$ cat src/rtl/ext_gpio_bridge.sv
// EXT-bus GPIO slave: synchronised and debounced inputs, sticky rising-edge
// capture (W1C), level interrupt and a byte-writable output register.
// Pipelined address/data timing: read data is registered at the address phase.
module ext_gpio_bridge #(
    parameter int unsigned IN_WIDTH         = 4,
    parameter int unsigned OUT_WIDTH        = 4,
    parameter int unsigned AWIDTH           = 16,
    parameter int unsigned SAMPLE_COUNT_MAX = 25000,
    parameter int unsigned PULSE_COUNT_MAX  = 200,
    parameter logic [31:0] ID_VALUE         = 32'h6770_0001
) (
    input  logic                 clk,
    input  logic                 rst,
    input  logic                 EXT_HSEL,
    input  logic                 EXT_HWRITE,
    input  logic [AWIDTH-1:0]    EXT_HADDR,
    input  logic [2:0]           EXT_HSIZE,
    input  logic [31:0]          EXT_HWDATA,
    output logic [31:0]          EXT_HRDATA,
    output logic                 EXT_HREADYOUT,
    input  logic [IN_WIDTH-1:0]  gpio_in,
    output logic [OUT_WIDTH-1:0] gpio_out,
    output logic                 irq
);

    localparam int unsigned SW = (SAMPLE_COUNT_MAX > 1) ? $clog2(SAMPLE_COUNT_MAX) : 1;
    localparam int unsigned PW = $clog2(PULSE_COUNT_MAX + 1);

    localparam logic [3:0] IdxRaw  = 4'd0;
    localparam logic [3:0] IdxDeb  = 4'd1;
    localparam logic [3:0] IdxEdge = 4'd2;
    localparam logic [3:0] IdxOut  = 4'd3;
    localparam logic [3:0] IdxIrqEn = 4'd4;
    localparam logic [3:0] IdxId   = 4'd5;

    // Bus pipeline state
    logic                 sel_q, wr_q;
    logic [3:0]           idx_q, be_q;
    logic [31:0]          rdata_q;
    // GPIO state
    logic [IN_WIDTH-1:0]  sync1_q, raw_q, deb_q, deb_d, deb_prev_q;
    logic [IN_WIDTH-1:0]  edge_q, edge_d, irq_en_q, irq_en_d;
    logic [OUT_WIDTH-1:0] out_q, out_d;
    logic [SW-1:0]        scnt_q, scnt_d;
    logic [IN_WIDTH-1:0][PW-1:0] pcnt_q, pcnt_d;

    logic        tick, wr_en;
    logic [3:0]  be_a;
    logic [31:0] bmask, rd_mux;

    // Only HADDR[5:0] is decoded; the rest is deliberately ignored
    logic unused_haddr;
    assign unused_haddr = ^EXT_HADDR[AWIDTH-1:6];

    assign EXT_HREADYOUT = sel_q;
    assign EXT_HRDATA    = rdata_q;
    assign gpio_out      = out_q;
    assign irq           = |(edge_q & irq_en_q);

    assign tick  = (scnt_q == SW'(SAMPLE_COUNT_MAX - 1));
    assign wr_en = sel_q & wr_q;
    assign bmask = {{8{be_q[3]}}, {8{be_q[2]}}, {8{be_q[1]}}, {8{be_q[0]}}};

    // Byte enables for the address phase; misaligned or unknown sizes write nothing
    always_comb begin
        be_a = 4'b0000;
        case (EXT_HSIZE)
            3'd0: be_a = 4'b0001 << EXT_HADDR[1:0];
            3'd1: begin
                if (EXT_HADDR[1:0] == 2'd0)      be_a = 4'b0011;
                else if (EXT_HADDR[1:0] == 2'd2) be_a = 4'b1100;
            end
            3'd2: if (EXT_HADDR[1:0] == 2'd0) be_a = 4'b1111;
            default: be_a = 4'b0000;
        endcase
    end

    // Data-phase writes, W1C edge clear (set wins) and debounce next state
    always_comb begin
        logic [31:0] out_ext, en_ext, edge_clr32;
        out_ext = '0;
        en_ext  = '0;
        out_ext[OUT_WIDTH-1:0] = out_q;
        en_ext[IN_WIDTH-1:0]   = irq_en_q;
        out_ext    = (out_ext & ~bmask) | (EXT_HWDATA & bmask);
        en_ext     = (en_ext & ~bmask) | (EXT_HWDATA & bmask);
        edge_clr32 = (wr_en && idx_q == IdxEdge) ? (EXT_HWDATA & bmask) : 32'd0;

        out_d    = (wr_en && idx_q == IdxOut) ? out_ext[OUT_WIDTH-1:0] : out_q;
        irq_en_d = (wr_en && idx_q == IdxIrqEn) ? en_ext[IN_WIDTH-1:0] : irq_en_q;
        edge_d   = (edge_q & ~edge_clr32[IN_WIDTH-1:0]) | (deb_q & ~deb_prev_q);

        scnt_d = tick ? '0 : scnt_q + SW'(1);
        deb_d  = deb_q;
        pcnt_d = pcnt_q;
        for (int i = 0; i < int'(IN_WIDTH); i++) begin
            if (tick) begin
                if (raw_q[i] != deb_q[i]) begin
                    if (pcnt_q[i] == PW'(PULSE_COUNT_MAX - 1)) begin
                        deb_d[i]  = raw_q[i];
                        pcnt_d[i] = '0;
                    end else begin
                        pcnt_d[i] = pcnt_q[i] + PW'(1);
                    end
                end else begin
                    pcnt_d[i] = '0;
                end
            end
        end
    end

    // Read mux; RW registers forward the concurrent data-phase write so a
    // back-to-back write/read returns the new value. EDGE reads pre-clear.
    always_comb begin
        rd_mux = '0;
        case (EXT_HADDR[5:2])
            IdxRaw:   rd_mux[IN_WIDTH-1:0]  = raw_q;
            IdxDeb:   rd_mux[IN_WIDTH-1:0]  = deb_q;
            IdxEdge:  rd_mux[IN_WIDTH-1:0]  = edge_q;
            IdxOut:   rd_mux[OUT_WIDTH-1:0] = out_d;
            IdxIrqEn: rd_mux[IN_WIDTH-1:0]  = irq_en_d;
            IdxId:    rd_mux                = ID_VALUE;
            default:  rd_mux                = '0;
        endcase
    end

    // All state, synchronous active-high reset
    always_ff @(posedge clk) begin
        if (rst) begin
            sel_q      <= 1'b0;
            wr_q       <= 1'b0;
            idx_q      <= '0;
            be_q       <= '0;
            rdata_q    <= '0;
            sync1_q    <= '0;
            raw_q      <= '0;
            deb_q      <= '0;
            deb_prev_q <= '0;
            edge_q     <= '0;
            irq_en_q   <= '0;
            out_q      <= '0;
            scnt_q     <= '0;
            pcnt_q     <= '0;
        end else begin
            sel_q <= EXT_HSEL;
            if (EXT_HSEL) begin
                wr_q  <= EXT_HWRITE;
                idx_q <= EXT_HADDR[5:2];
                be_q  <= be_a;
            end
            rdata_q    <= (EXT_HSEL && !EXT_HWRITE) ? rd_mux : 32'd0;
            sync1_q    <= gpio_in;
            raw_q      <= sync1_q;
            deb_q      <= deb_d;
            deb_prev_q <= deb_q;
            edge_q     <= edge_d;
            irq_en_q   <= irq_en_d;
            out_q      <= out_d;
            scnt_q     <= scnt_d;
            pcnt_q     <= pcnt_d;
        end
    end

endmodule

$ cat config.mk
export PLATFORM = ihp-sg13g2
export DESIGN_NAME = ext_gpio_bridge
export DESIGN_NICKNAME = d
export VERILOG_FILES = /design/src/rtl/ext_gpio_bridge.sv
export SDC_FILE = /design/constraint.sdc
export NUM_CORES = 1
export LEC_CHECK = 0
export ABC_CLOCK_PERIOD_IN_PS = 2350
export BUFFER_PORTS_ARGS = -buffer_cell sg13g2_buf_2
export CORE_MARGIN = 20
export CORE_UTILIZATION = 60
export CTS_BUF_LIST = sg13g2_buf_4 sg13g2_buf_8 sg13g2_buf_16
export DETAILED_ROUTE_END_ITERATION = 8
export PLACE_DENSITY = 0.87
export SYNTH_ARGS = -nofsm -noshare
export SYNTH_HDL_FRONTEND = slang
export SYNTH_SLANG_ARGS = --single-unit
$ cat constraint.sdc
create_clock -name clk -period 2.35 [get_ports clk]
set_input_delay 0.235 -clock clk [delete_from_list [all_inputs] [get_ports clk]]
set_output_delay 0.235 -clock clk [all_outputs]
set_load 0.02 [all_outputs]
==> flow_summary_export.csv, run 1 <==
group,metric,value,unit
detailed_routing,vias_per_cell,5.870,
power,leakage,267.4,nW
floorplanning,dieArea,25320,um^2
synth,netlist_instances,527,
floorplanning,core-area,13440,um^2
clocking,clock-sinks,87,
floorplanning,start_util,0.6332,
critical_path,rr_endpoint,"pcnt_q[10]",
detailed_routing,metal4_length,594,um
critical_path,path_cells,"and3_1, nand3_1, buf_1, or2_1, buf_2, buf_1, or4_1, a21oi_2",
power,combPwrFrac,0.033,
layout,areaGrowthSynthToFinish,20.01,%
clocking,clockBufferDepth,2,
critical_path,critical_path_required,2690,ps
synth,synth_warnings,1,
critical_path,rr_worst_depth,8,
power,pwr-share-seq,0.551,
detailed_routing,metal2_length,9.121,mm
critical_path,rrSetupSlack,650,ps
power,p_int,3.111,mW
outcome,failed_checks,"max-fanout violations",
critical_path,path_class,"reg2reg",
power,finalPower,3.679,mW
detailed_routing,wl_metal3,5.959,mm
layout,nets,723,
critical_path,rr_startpoint,"scnt_q[0]",
synth,ys_top_cells_by_count,"dfrbpq_1, nor2_1, buf_1",
timing,min_period_over_period,0.7228,
clocking,cts.hold.buffers_added,14,
timing,slew_headroom,0.8119,
timing,drv_fanout,1,
timing,holdWs,31.24,ps
critical_path,cpPeakStageDelay,240,ps
global_route,grt_max_degree,17,
global_route,grt_pass1_vias,3764,
global_route,grt.total_usage,0.08496,
hold_path,worstHoldPathType,"in2reg",
synth,yosys_register_bits,87,
place,portBuffers,38,
timing,tns,0,ps
critical_path,worstSetupEndpoint,"pcnt_q[10]",
synth,synth_seq_area_share,0.5007,
detailed_routing,dr.first_iter.drc_count,255,
clocking,cts_buffers,17,
synth,synth_area_leaders,"dfrbpq_1, nor2_1, a21oi_1",
clocking,cts_root_buf,"buf_4",
place,dp_hpwl,10.90,mm
clocking,cts_setup_buffers,0,
floorplanning,die_x,159.1,um
global_route,antenna_found_initial,0,
critical_path,crit_arrival,2040,ps
critical_path,cp.depth,8,
critical_path,start_kind,"register",
power,power.density,360.1,nW/um^2
floorplanning,die_height,159.1,um
place,place_congestion,0.5536,
detailed_routing,drt_first_pass_iters,4,
timing,rsz0062_at_grt,"no",
power,swShare,0.1542,
clocking,insertion_delay,470,ps
timing,skew,8.286,ps
synth,yosys.area.top_type_share,0.5007,
clocking,cts_resized,0,
floorplanning,num_io_pins,97,
critical_path,end_kind,"register",
power,ir_worst_vdd,8.204,mV
critical_path,critPathMaxFanout,8,
critical_path,critical_path.startpoint,"scnt_q[0]",
detailed_routing,wl_per_cell,23.37,um
critical_path,crit_top_cell,"buf_1",
detailed_routing,ant_nets,0,
layout,final_layout_size_suffix_gt1_frac,0.09836,
floorplanning,n_tap_cell,0,
critical_path,worst_path_max_delay_cell,"or2_1",
timing,worst_pin_slew,471.7,ps
clocking,path_clk_slew,40,ps
timing,slew_violations,0,
detailed_routing,via_count,3939,
timing,fmax,588.7,MHz
floorplanning,num_rows,30,
power,power_frac_clock,0.417,
timing,setup_violations,0,
layout,finish.utilization,0.7599,
layout,fillers,552,
synth,syn-cell-area,8513,um^2
outcome,outcome,"finished, violations left",
synth,syn_area_per_cell,16.15,um^2
synth,netlist-cell-type-count,35,
critical_path,path_buf_inv,3,
detailed_routing,remaining_drc_errors,0,
global_route,overflow,0,
global_route,grt_pass1_wl,24.85,mm
clocking,tritoncts,"built",
detailed_routing,wirelength,15.68,mm
critical_path,cp_top_family,"simple AND/OR/NAND/NOR gates",
layout,insertedDiodeCount,0,
timing,finalHoldViolCount,0,
synth,synth.largest_area_cell,"dfrbpq_1",
run,drv_cap,0,
synth,yosysMostFrequentCell,"dfrbpq_1",
clocking,htreeDepth,4,
synth,ys.flop_type,"dfrbpq_1",
power,p_sw,567.3,uW
timing,fin_crit,1699,ps
[logic make-up (layout without fill, tap and decap cells)]
kind of cell,after synthesis,after routing,synth area share
other,2,107,0.001705
and+or+nand+nor,217,217,0.2374
muxes,12,12,0.02558
buffers and inverters,92,131,0.08867
xor gates and xnor gates,20,20,0.03410
DFF,87,87,0.5007
AOI/OAI and AO/OA,97,97,0.1118
[registers in the layout (all words and copies together) (netlist names)]
name and cells:
EXT_HREADYOUT 1, deb_q 4, pcnt_q 32, idx_q 4, wr_q 1, EXT_HRDATA 5
raw_q 4, be_q 1, deb_prev_q 4, gpio_out 4, scnt_q 15, edge_q 4
sync1_q 4, irq_en_q 4
[cells in the final DEF, fill, tap and decap left out, drive strengths merged, types with 10 or more instances in the layout]
master,count
nor2b,24
a22oi,19
nor2,58
nand2,27
tielo,20
xor2,13
dfrbpq,87
nand4,25
dlygate4sd3,14
a21oi,48
tiehi,87
inv,38
buf,79
and2,14
mux2,12
o21ai,27
nor3,10
nand3,19
[per-layer routing]
metal | vias to the layer above | GRT usage | part of all wire
Metal5 | - | 0 | 0.00038
Metal4 | 2 | 0 | 0.038
Metal3 | 151 | 0.1106 | 0.38
Metal2 | 1758 | 0.2460 | 0.58
Metal1 | 2028 | - | -
[power groups by stage]
| stage | clock network [mW] | registers, mW | logic (mW) |
|---|---|---|---|
| floorplan | 0 | 2.05 | 0.0784 |
| global placement | 0 | 2.05 | 0.0948 |
| detailed placement | 0 | 2.05 | 0.0974 |
| CTS | 1.54 | 2.03 | 0.112 |
| global route | 1.62 | 2.03 | 0.133 |
| finish | 1.53 | 2.03 | 0.120 |
[through the flow]
stage / worst slack, ps / cell area, um^2 / instances
floorplan: 1112 / 9275 / 632
global placement: 774.3 / 9199 / 631
detailed placement: 681.5 / 9199 / 631
CTS: 652.6 / 10220 / 671
global route: 503.9 / 10220 / 671
finish: 651.4 / 10220 / 671
[area by class of cell]
class                           instances  area, um^2  share of cell area
Sequential cell                        87        4262              0.4172
Clock buffer                           17       740.3             0.07246
Inverter                               29       157.9             0.01545
Timing Repair Buffer                   76       749.3             0.07334
Multi-Input combinational cell        346        3482              0.3408
Tie cell                              107       776.6             0.07601
Clock inverter                          9       48.99            0.004795
[worst min-delay path by stage]
stage | startpoint | end | slack, ps | cells past startpoint
after floorplan | sync1_q[0] | raw_q[0] | 250 | 1
after global placement | sync1_q[3] | raw_q[3] | 250 | 1
after detailed placement | sync1_q[3] | raw_q[3] | 250 | 1
after CTS | EXT_HWDATA[2] | edge_q[2] | 20 | 4
after global routing | EXT_HADDR[3] | idx_q[1] | 20 | 3
final | EXT_HWDATA[2] | edge_q[2] | 30 | 4
[worst reg2reg max path: cells and delay by family (launching register included)]
family	cells	stage delay, ps
AND/OR/NAND/NOR	4	790
buffers and inverters	3	490
flip-flops	1	230
AO/OA/AOI/OAI	1	70
Power figures use the tool's default switching activity.
==> inputs of run 2 (changes only) <==
==> config.mk (replaced) <==
export PLATFORM = ihp-sg13g2
export DESIGN_NAME = ext_gpio_bridge
export DESIGN_NICKNAME = d
export VERILOG_FILES = /design/src/rtl/ext_gpio_bridge.sv
export SDC_FILE = /design/constraint.sdc
export NUM_CORES = 1
export LEC_CHECK = 0
export ABC_CLOCK_PERIOD_IN_PS = 1700
export BUFFER_PORTS_ARGS = -buffer_cell sg13g2_buf_2
export CORE_MARGIN = 20
export CORE_UTILIZATION = 56
export CTS_BUF_LIST = sg13g2_buf_4 sg13g2_buf_8 sg13g2_buf_16
export DETAILED_ROUTE_END_ITERATION = 8
export PLACE_DENSITY = 0.82
export SYNTH_ARGS = -nofsm -noshare
export SYNTH_HDL_FRONTEND = slang
export SYNTH_SLANG_ARGS = --single-unit
==> constraint.sdc (replaced) <==
create_clock -name clk -period 1.7 [get_ports clk]
set_input_delay 0.17 -clock clk [delete_from_list [all_inputs] [get_ports clk]]
set_output_delay 0.17 -clock clk [all_outputs]
set_load 0.02 [all_outputs]
==> run 2 against run 1 <==
Effect of this change: the flow still finishes with violations (max-fanout violations); global-route usage fell by 0.19 points; clock skew rose by 1.5 ps; sequential power increased by 38%; first-iteration DRC count increased by 58%; critical path depth stayed put; utilization is 4.3 points lower; power is 38% higher.
==> flow_summary_export.csv, run 2 (synthesis results as in run 1) <==
group,metric,value,unit
outcome,outcome,"finished, violations left",
outcome,failed_checks,"max-fanout violations",
timing,min_period_over_period,0.9086,
global_route,antenna_found_initial,0,
critical_path,critPathMaxFanout,8,
global_route,grt_max_degree,17,
critical_path,crit_arrival,1880,ps
clocking,htreeDepth,4,
layout,fin_area,10320,um^2
floorplanning,n_tap_cell,0,
clocking,tritoncts,"built",
timing,drv_fanout,1,
detailed_routing,ant_nets,0,
clocking,cts_setup_buffers,0,
run,drv_cap,0,
floorplanning,num_rows,31,
clocking,cts_root_buf,"buf_4",
critical_path,crit_top_cell,"dlygate4sd3_1",
timing,slew_violations,0,
global_route,grt_pass1_wl,25.19,mm
layout,largest_reg_flops,32,
place,portBuffers,38,
critical_path,cp.depth,8,
timing,tns,0,ps
critical_path,path_buf_inv,5,
detailed_routing,remaining_drc_errors,0,
critical_path,rr_worst_depth,6,
critical_path,critical_path_required,2040,ps
critical_path,path_class,"in2reg",
power,ir_worst_vdd,6.602,mV
layout,fillers,628,
detailed_routing,wirelength,15.80,mm
detailed_routing,wl_per_cell,23.34,um
layout,final_cell_mix,"dfrbpq_1, tiehi, nor2_1",
clocking,cts_resized,0,
floorplanning,num_io_pins,97,
layout,regMostFlops,"pcnt_q",
clocking,cts_buffers,17,
timing,finalHoldViolCount,0,
layout,final_layout_size_suffix_gt1_frac,0.09897,
clocking,clockBufferDepth,2,
critical_path,worst_path_max_delay_cell,"dlygate4sd3_1",
timing,slew_headroom,0.8021,
timing,fmax,647.4,MHz
critical_path,path_cells,"dlygate4sd3_1, buf_2, inv_1, nor4_1, dlygate4sd3_1, a22oi_1, dlygate4sd3_1, nor2_1",
clocking,clock-sinks,87,
timing,fin_crit,1545,ps
floorplanning,die_height,163.3,um
hold_path,hold_path_depth,3,
layout,insertedDiodeCount,0,
global_route,grt_pass1_vias,3852,
layout,nets,729,
layout,areaGrowthSynthToFinish,21.19,%
detailed_routing,vias_per_cell,5.866,
detailed_routing,via_count,3971,
place,place_congestion,0.5362,
global_route,overflow,0,
place,dp_hpwl,11.16,mm
detailed_routing,drt_first_pass_iters,4,
detailed_routing,dr.first_iter.drc_count,404,
critical_path,rrSetupSlack,270,ps
timing,rsz0062_at_grt,"no",
power,power.density,492.4,nW/um^2
clocking,insertion_delay,460,ps
timing,skew,9.760,ps
critical_path,cpPeakStageDelay,410,ps
place,postPlaceCellArea,9201,um^2
floorplanning,die_x,163.3,um
clocking,path_clk_slew,40,ps
floorplanning,core-area,14400,um^2
critical_path,end_kind,"register",
critical_path,cp_top_family,"buffers and inverters",
floorplanning,start_util,0.5912,
timing,setup_violations,0,
hold_path,worstHoldPathType,"in2reg",
floorplanning,dieArea,26670,um^2
critical_path,start_kind,"input pin",
timing,worst_pin_slew,496.1,ps
global_route,grt.total_usage,0.08305,
power,leakage,321.3,nW
==> run 2: cell type report <==
| class | instances | area (um^2) | share of cell area |
|---|---|---|---|
| timing repair buffer | 82 | 849.1 | 0.08231 |
| sequential | 87 | 4262 | 0.4131 |
| inverter | 29 | 157.9 | 0.01530 |
| clock buffer | 17 | 740.3 | 0.07176 |
| multi-input combinational | 346 | 3482 | 0.3375 |
| clock inverter | 9 | 48.99 | 0.004748 |
| tie | 107 | 776.6 | 0.07527 |
==> run 2: timing repair <==
item	4_1_cts	5_1_grt
hold buffers	19	1
endpoints found under the hold margin	23	1
endpoints found under the setup margin	0	0
==> run 2: through the flow <==
stage          power, mW    util  setup slack, ps  hold slack [ps]  std cells
5_1_grt            5.232  0.7165            110.0            208.0        677
2_1_floorplan      2.937       -            461.7            246.4        632
3_3_place_gp       2.962  0.6390            344.4            248.0        631
3_5_place_dp       2.966  0.6390            300.0            249.2        631
6_report           5.080  0.7165            155.3            239.2        677
4_1_cts            5.104  0.7153            273.1            6.235        676
==> run 2: tightest hold or removal path, delay by kind of cell <==
kind	cells	cell delay (ps)
buffers and inverters	2	430
AND/OR/NAND/NOR	1	60
==> run 2: worst paths after layout <==
path | startpoint | end
worst max-delay path | EXT_HSEL | be_q[0]
worst min-delay path | gpio_in[3] | sync1_q[3]
worst max register to register | scnt_q[0] | pcnt_q[4]
worst min register to register | sync1_q[1] | raw_q[1]
==> run 2: per-layer routing <==
metal | vias up | routed length (um) | GRT usage
Metal5 | - | 0 | 0
Metal1 | 2037 | - | -
Metal2 | 1766 | 8903 | 0.2369
Metal3 | 168 | 5996 | 0.1105
Metal4 | 0 | 899 | 0.0003446
==> run 2: power by group <==
| part | internal (mW) | switching, mW |
|---|---|---|
| Clock | 1.45 | 0.653 |
| Combinational | 0.0634 | 0.111 |
| Sequential | 2.79 | 0.0123 |
| Total | 4.30 | 0.776 |
==> inputs of run 3 (changes only) <==
==> constraint.sdc (replaced) <==
create_clock -name clk -period 1.7 [get_ports clk]
set_input_delay 0.34 -clock clk [delete_from_list [all_inputs] [get_ports clk]]
set_output_delay 0.34 -clock clk [all_outputs]
set_load 0.02 [all_outputs]
==> run 3 against run 2 <==
Effect of this change: the run still ends with max-fanout violations unresolved; global-route usage shrank 0.62 points; power shrank 0.84%; die area is the same; clock power is essentially flat; sequential power is essentially flat; combinational power shrank 18%; fmax grew 6.4%; register-to-register slack lost 20 ps; design area shrank 3.2%; clock skew shrank 4.1 ps; non-clock buffer count shrank 21; wire length shrank 7.3%; highest routed layer unchanged.
==> flow_summary_export.csv, run 3 (synthesis results as in run 1) <==
group,metric,value,unit
clocking,clock-sinks,87,
power,power_frac_clock,0.416,
floorplanning,n_tap_cell,0,
timing,setup_violations,0,
detailed_routing,wirelength,14.64,mm
critical_path,path_class,"reg2reg",
clocking,cts_setup_buffers,0,
layout,regMostFlops,"pcnt_q",
layout,areaGrowthSynthToFinish,17.33,%
clocking,insertion_delay,460,ps
clocking,cts.hold.buffers_added,0,
clocking,htreeDepth,4,
clocking,cts_resized,0,
global_route,grt_max_degree,17,
layout,insertedDiodeCount,0,
floorplanning,core-area,14400,um^2
global_route,grt_pass1_vias,3750,
outcome,outcome,"finished, violations left",
power,pwr-share-seq,0.556,
critical_path,end_kind,"register",
floorplanning,dieArea,26670,um^2
timing,skew,5.644,ps
timing,slew_headroom,0.8283,
power,power.density,504.4,nW/um^2
floorplanning,num_rows,31,
global_route,antenna_found_initial,0,
timing,worst_slack,248.3,ps
floorplanning,start_util,0.5912,
critical_path,critical_path_required,2030,ps
floorplanning,die_x,163.3,um
clocking,cts_root_buf,"buf_4",
place,portBuffers,38,
floorplanning,die_height,163.3,um
timing,drv_fanout,1,
critical_path,crit_arrival,1780,ps
detailed_routing,via_count,3801,
power,leakage,334.7,nW
floorplanning,num_io_pins,97,
clocking,tritoncts,"built",
detailed_routing,dr.first_iter.drc_count,173,
place,dp_hpwl,10.96,mm
power,swShare,0.1501,
clocking,clockBufferDepth,2,
power,ir_worst_vdd,11.39,mV
layout,final_cell_mix,"dfrbpq_1, tiehi, nor2_1",
timing,fin_crit,1452,ps
timing,min_period_over_period,0.8540,
detailed_routing,drt_first_pass_iters,4,
detailed_routing,wl_per_cell,22.32,um
clocking,path_clk_slew,40,ps
timing,fmax,688.8,MHz
detailed_routing,ant_nets,0,
layout,largest_reg_flops,32,
power,p_sw,756.2,uW
global_route,grt.total_usage,0.07682,
critical_path,start_kind,"register",
detailed_routing,remaining_drc_errors,0,
layout,final_layout_size_suffix_gt1_frac,0.1067,
power,p_int,4.281,mW
detailed_routing,vias_per_cell,5.794,
critical_path,critPathMaxFanout,8,
place,place_congestion,0.5369,
timing,slew_violations,0,
power,combPwrFrac,0.028,
hold_path,worstHoldPathType,"in2reg",
place,place_ws,242.7,ps
timing,tns,0,ps
layout,nets,708,
timing,finalHoldViolCount,0,
timing,rsz0062_at_grt,"no",
clocking,cts_buffers,17,
timing,worst_pin_slew,430.5,ps
run,drv_cap,0,
outcome,failed_checks,"max-fanout violations",
global_route,overflow,0,
global_route,grt_pass1_wl,23.74,mm
[run 3: changes by cell type in the layout (fill, tap and decap cells not counted), sizes merged]
| cell | delta |
|---|---|
| buf | -1 |
| dlygate4sd3 | -20 |
[run 3: through the flow]
stage               cells    util  instance area (um^2)  total power [mW]  hold WS, ps
floorplan             632       -                  9275             2.937        246.4
global placement      630  0.6389                  9199             2.962        247.9
detailed placement    630  0.6389                  9199             2.966        248.9
CTS                   656  0.6937                  9988             5.059        19.86
global route          656  0.6937                  9988             5.173        1.314
finish                656  0.6937                  9988             5.038        35.38
[run 3: per-layer routing]
metal,track usage,vias to the layer above,routed length [um]
Metal4,0.0001723,0,586
Metal2,0.2124,1687,8349
Metal1,-,2001,-
Metal3,0.1074,113,5703
Metal5,0,-,0
[run 3: final timing paths]
kind / from / endpoint / slack [ps] / cells after the start
max reg2reg: scnt_q[0] / pcnt_q[3] / 250 / 6
max: scnt_q[0] / pcnt_q[3] / 250 / 6
min: gpio_in[1] / sync1_q[1] / 40 / 2
min reg2reg: sync1_q[2] / raw_q[2] / 260 / 1
[run 3: power groups by stage]
| stage | Clock [mW] | Combinational (mW) | Sequential (mW) |
|---|---|---|---|
| after floorplan | 0 | 0.108 | 2.83 |
| after detailed placement | 0 | 0.133 | 2.83 |
| final | 2.09 | 0.142 | 2.80 |
| after global placement | 0 | 0.130 | 2.83 |
| after global routing | 2.21 | 0.160 | 2.80 |
| after CTS | 2.12 | 0.134 | 2.80 |
[run 3: area by class of cell]
cell class	count	area (um^2)
Fill cell	649	4411
Sequential cell	87	4262
Multi-Input combinational cell	346	3482
Tie cell	107	776.6
Clock buffer	17	740.3
Timing Repair Buffer	61	520.7
Inverter	29	157.9
Clock inverter	9	48.99
[run 3: worst max-delay path: stages (launching register included)]
cell      delay [ps]
dfrbpq_1         230
and3_1           210
nand3_1          120
buf_1            170
nor3_2           300
nand4_1          200
a21oi_1          100
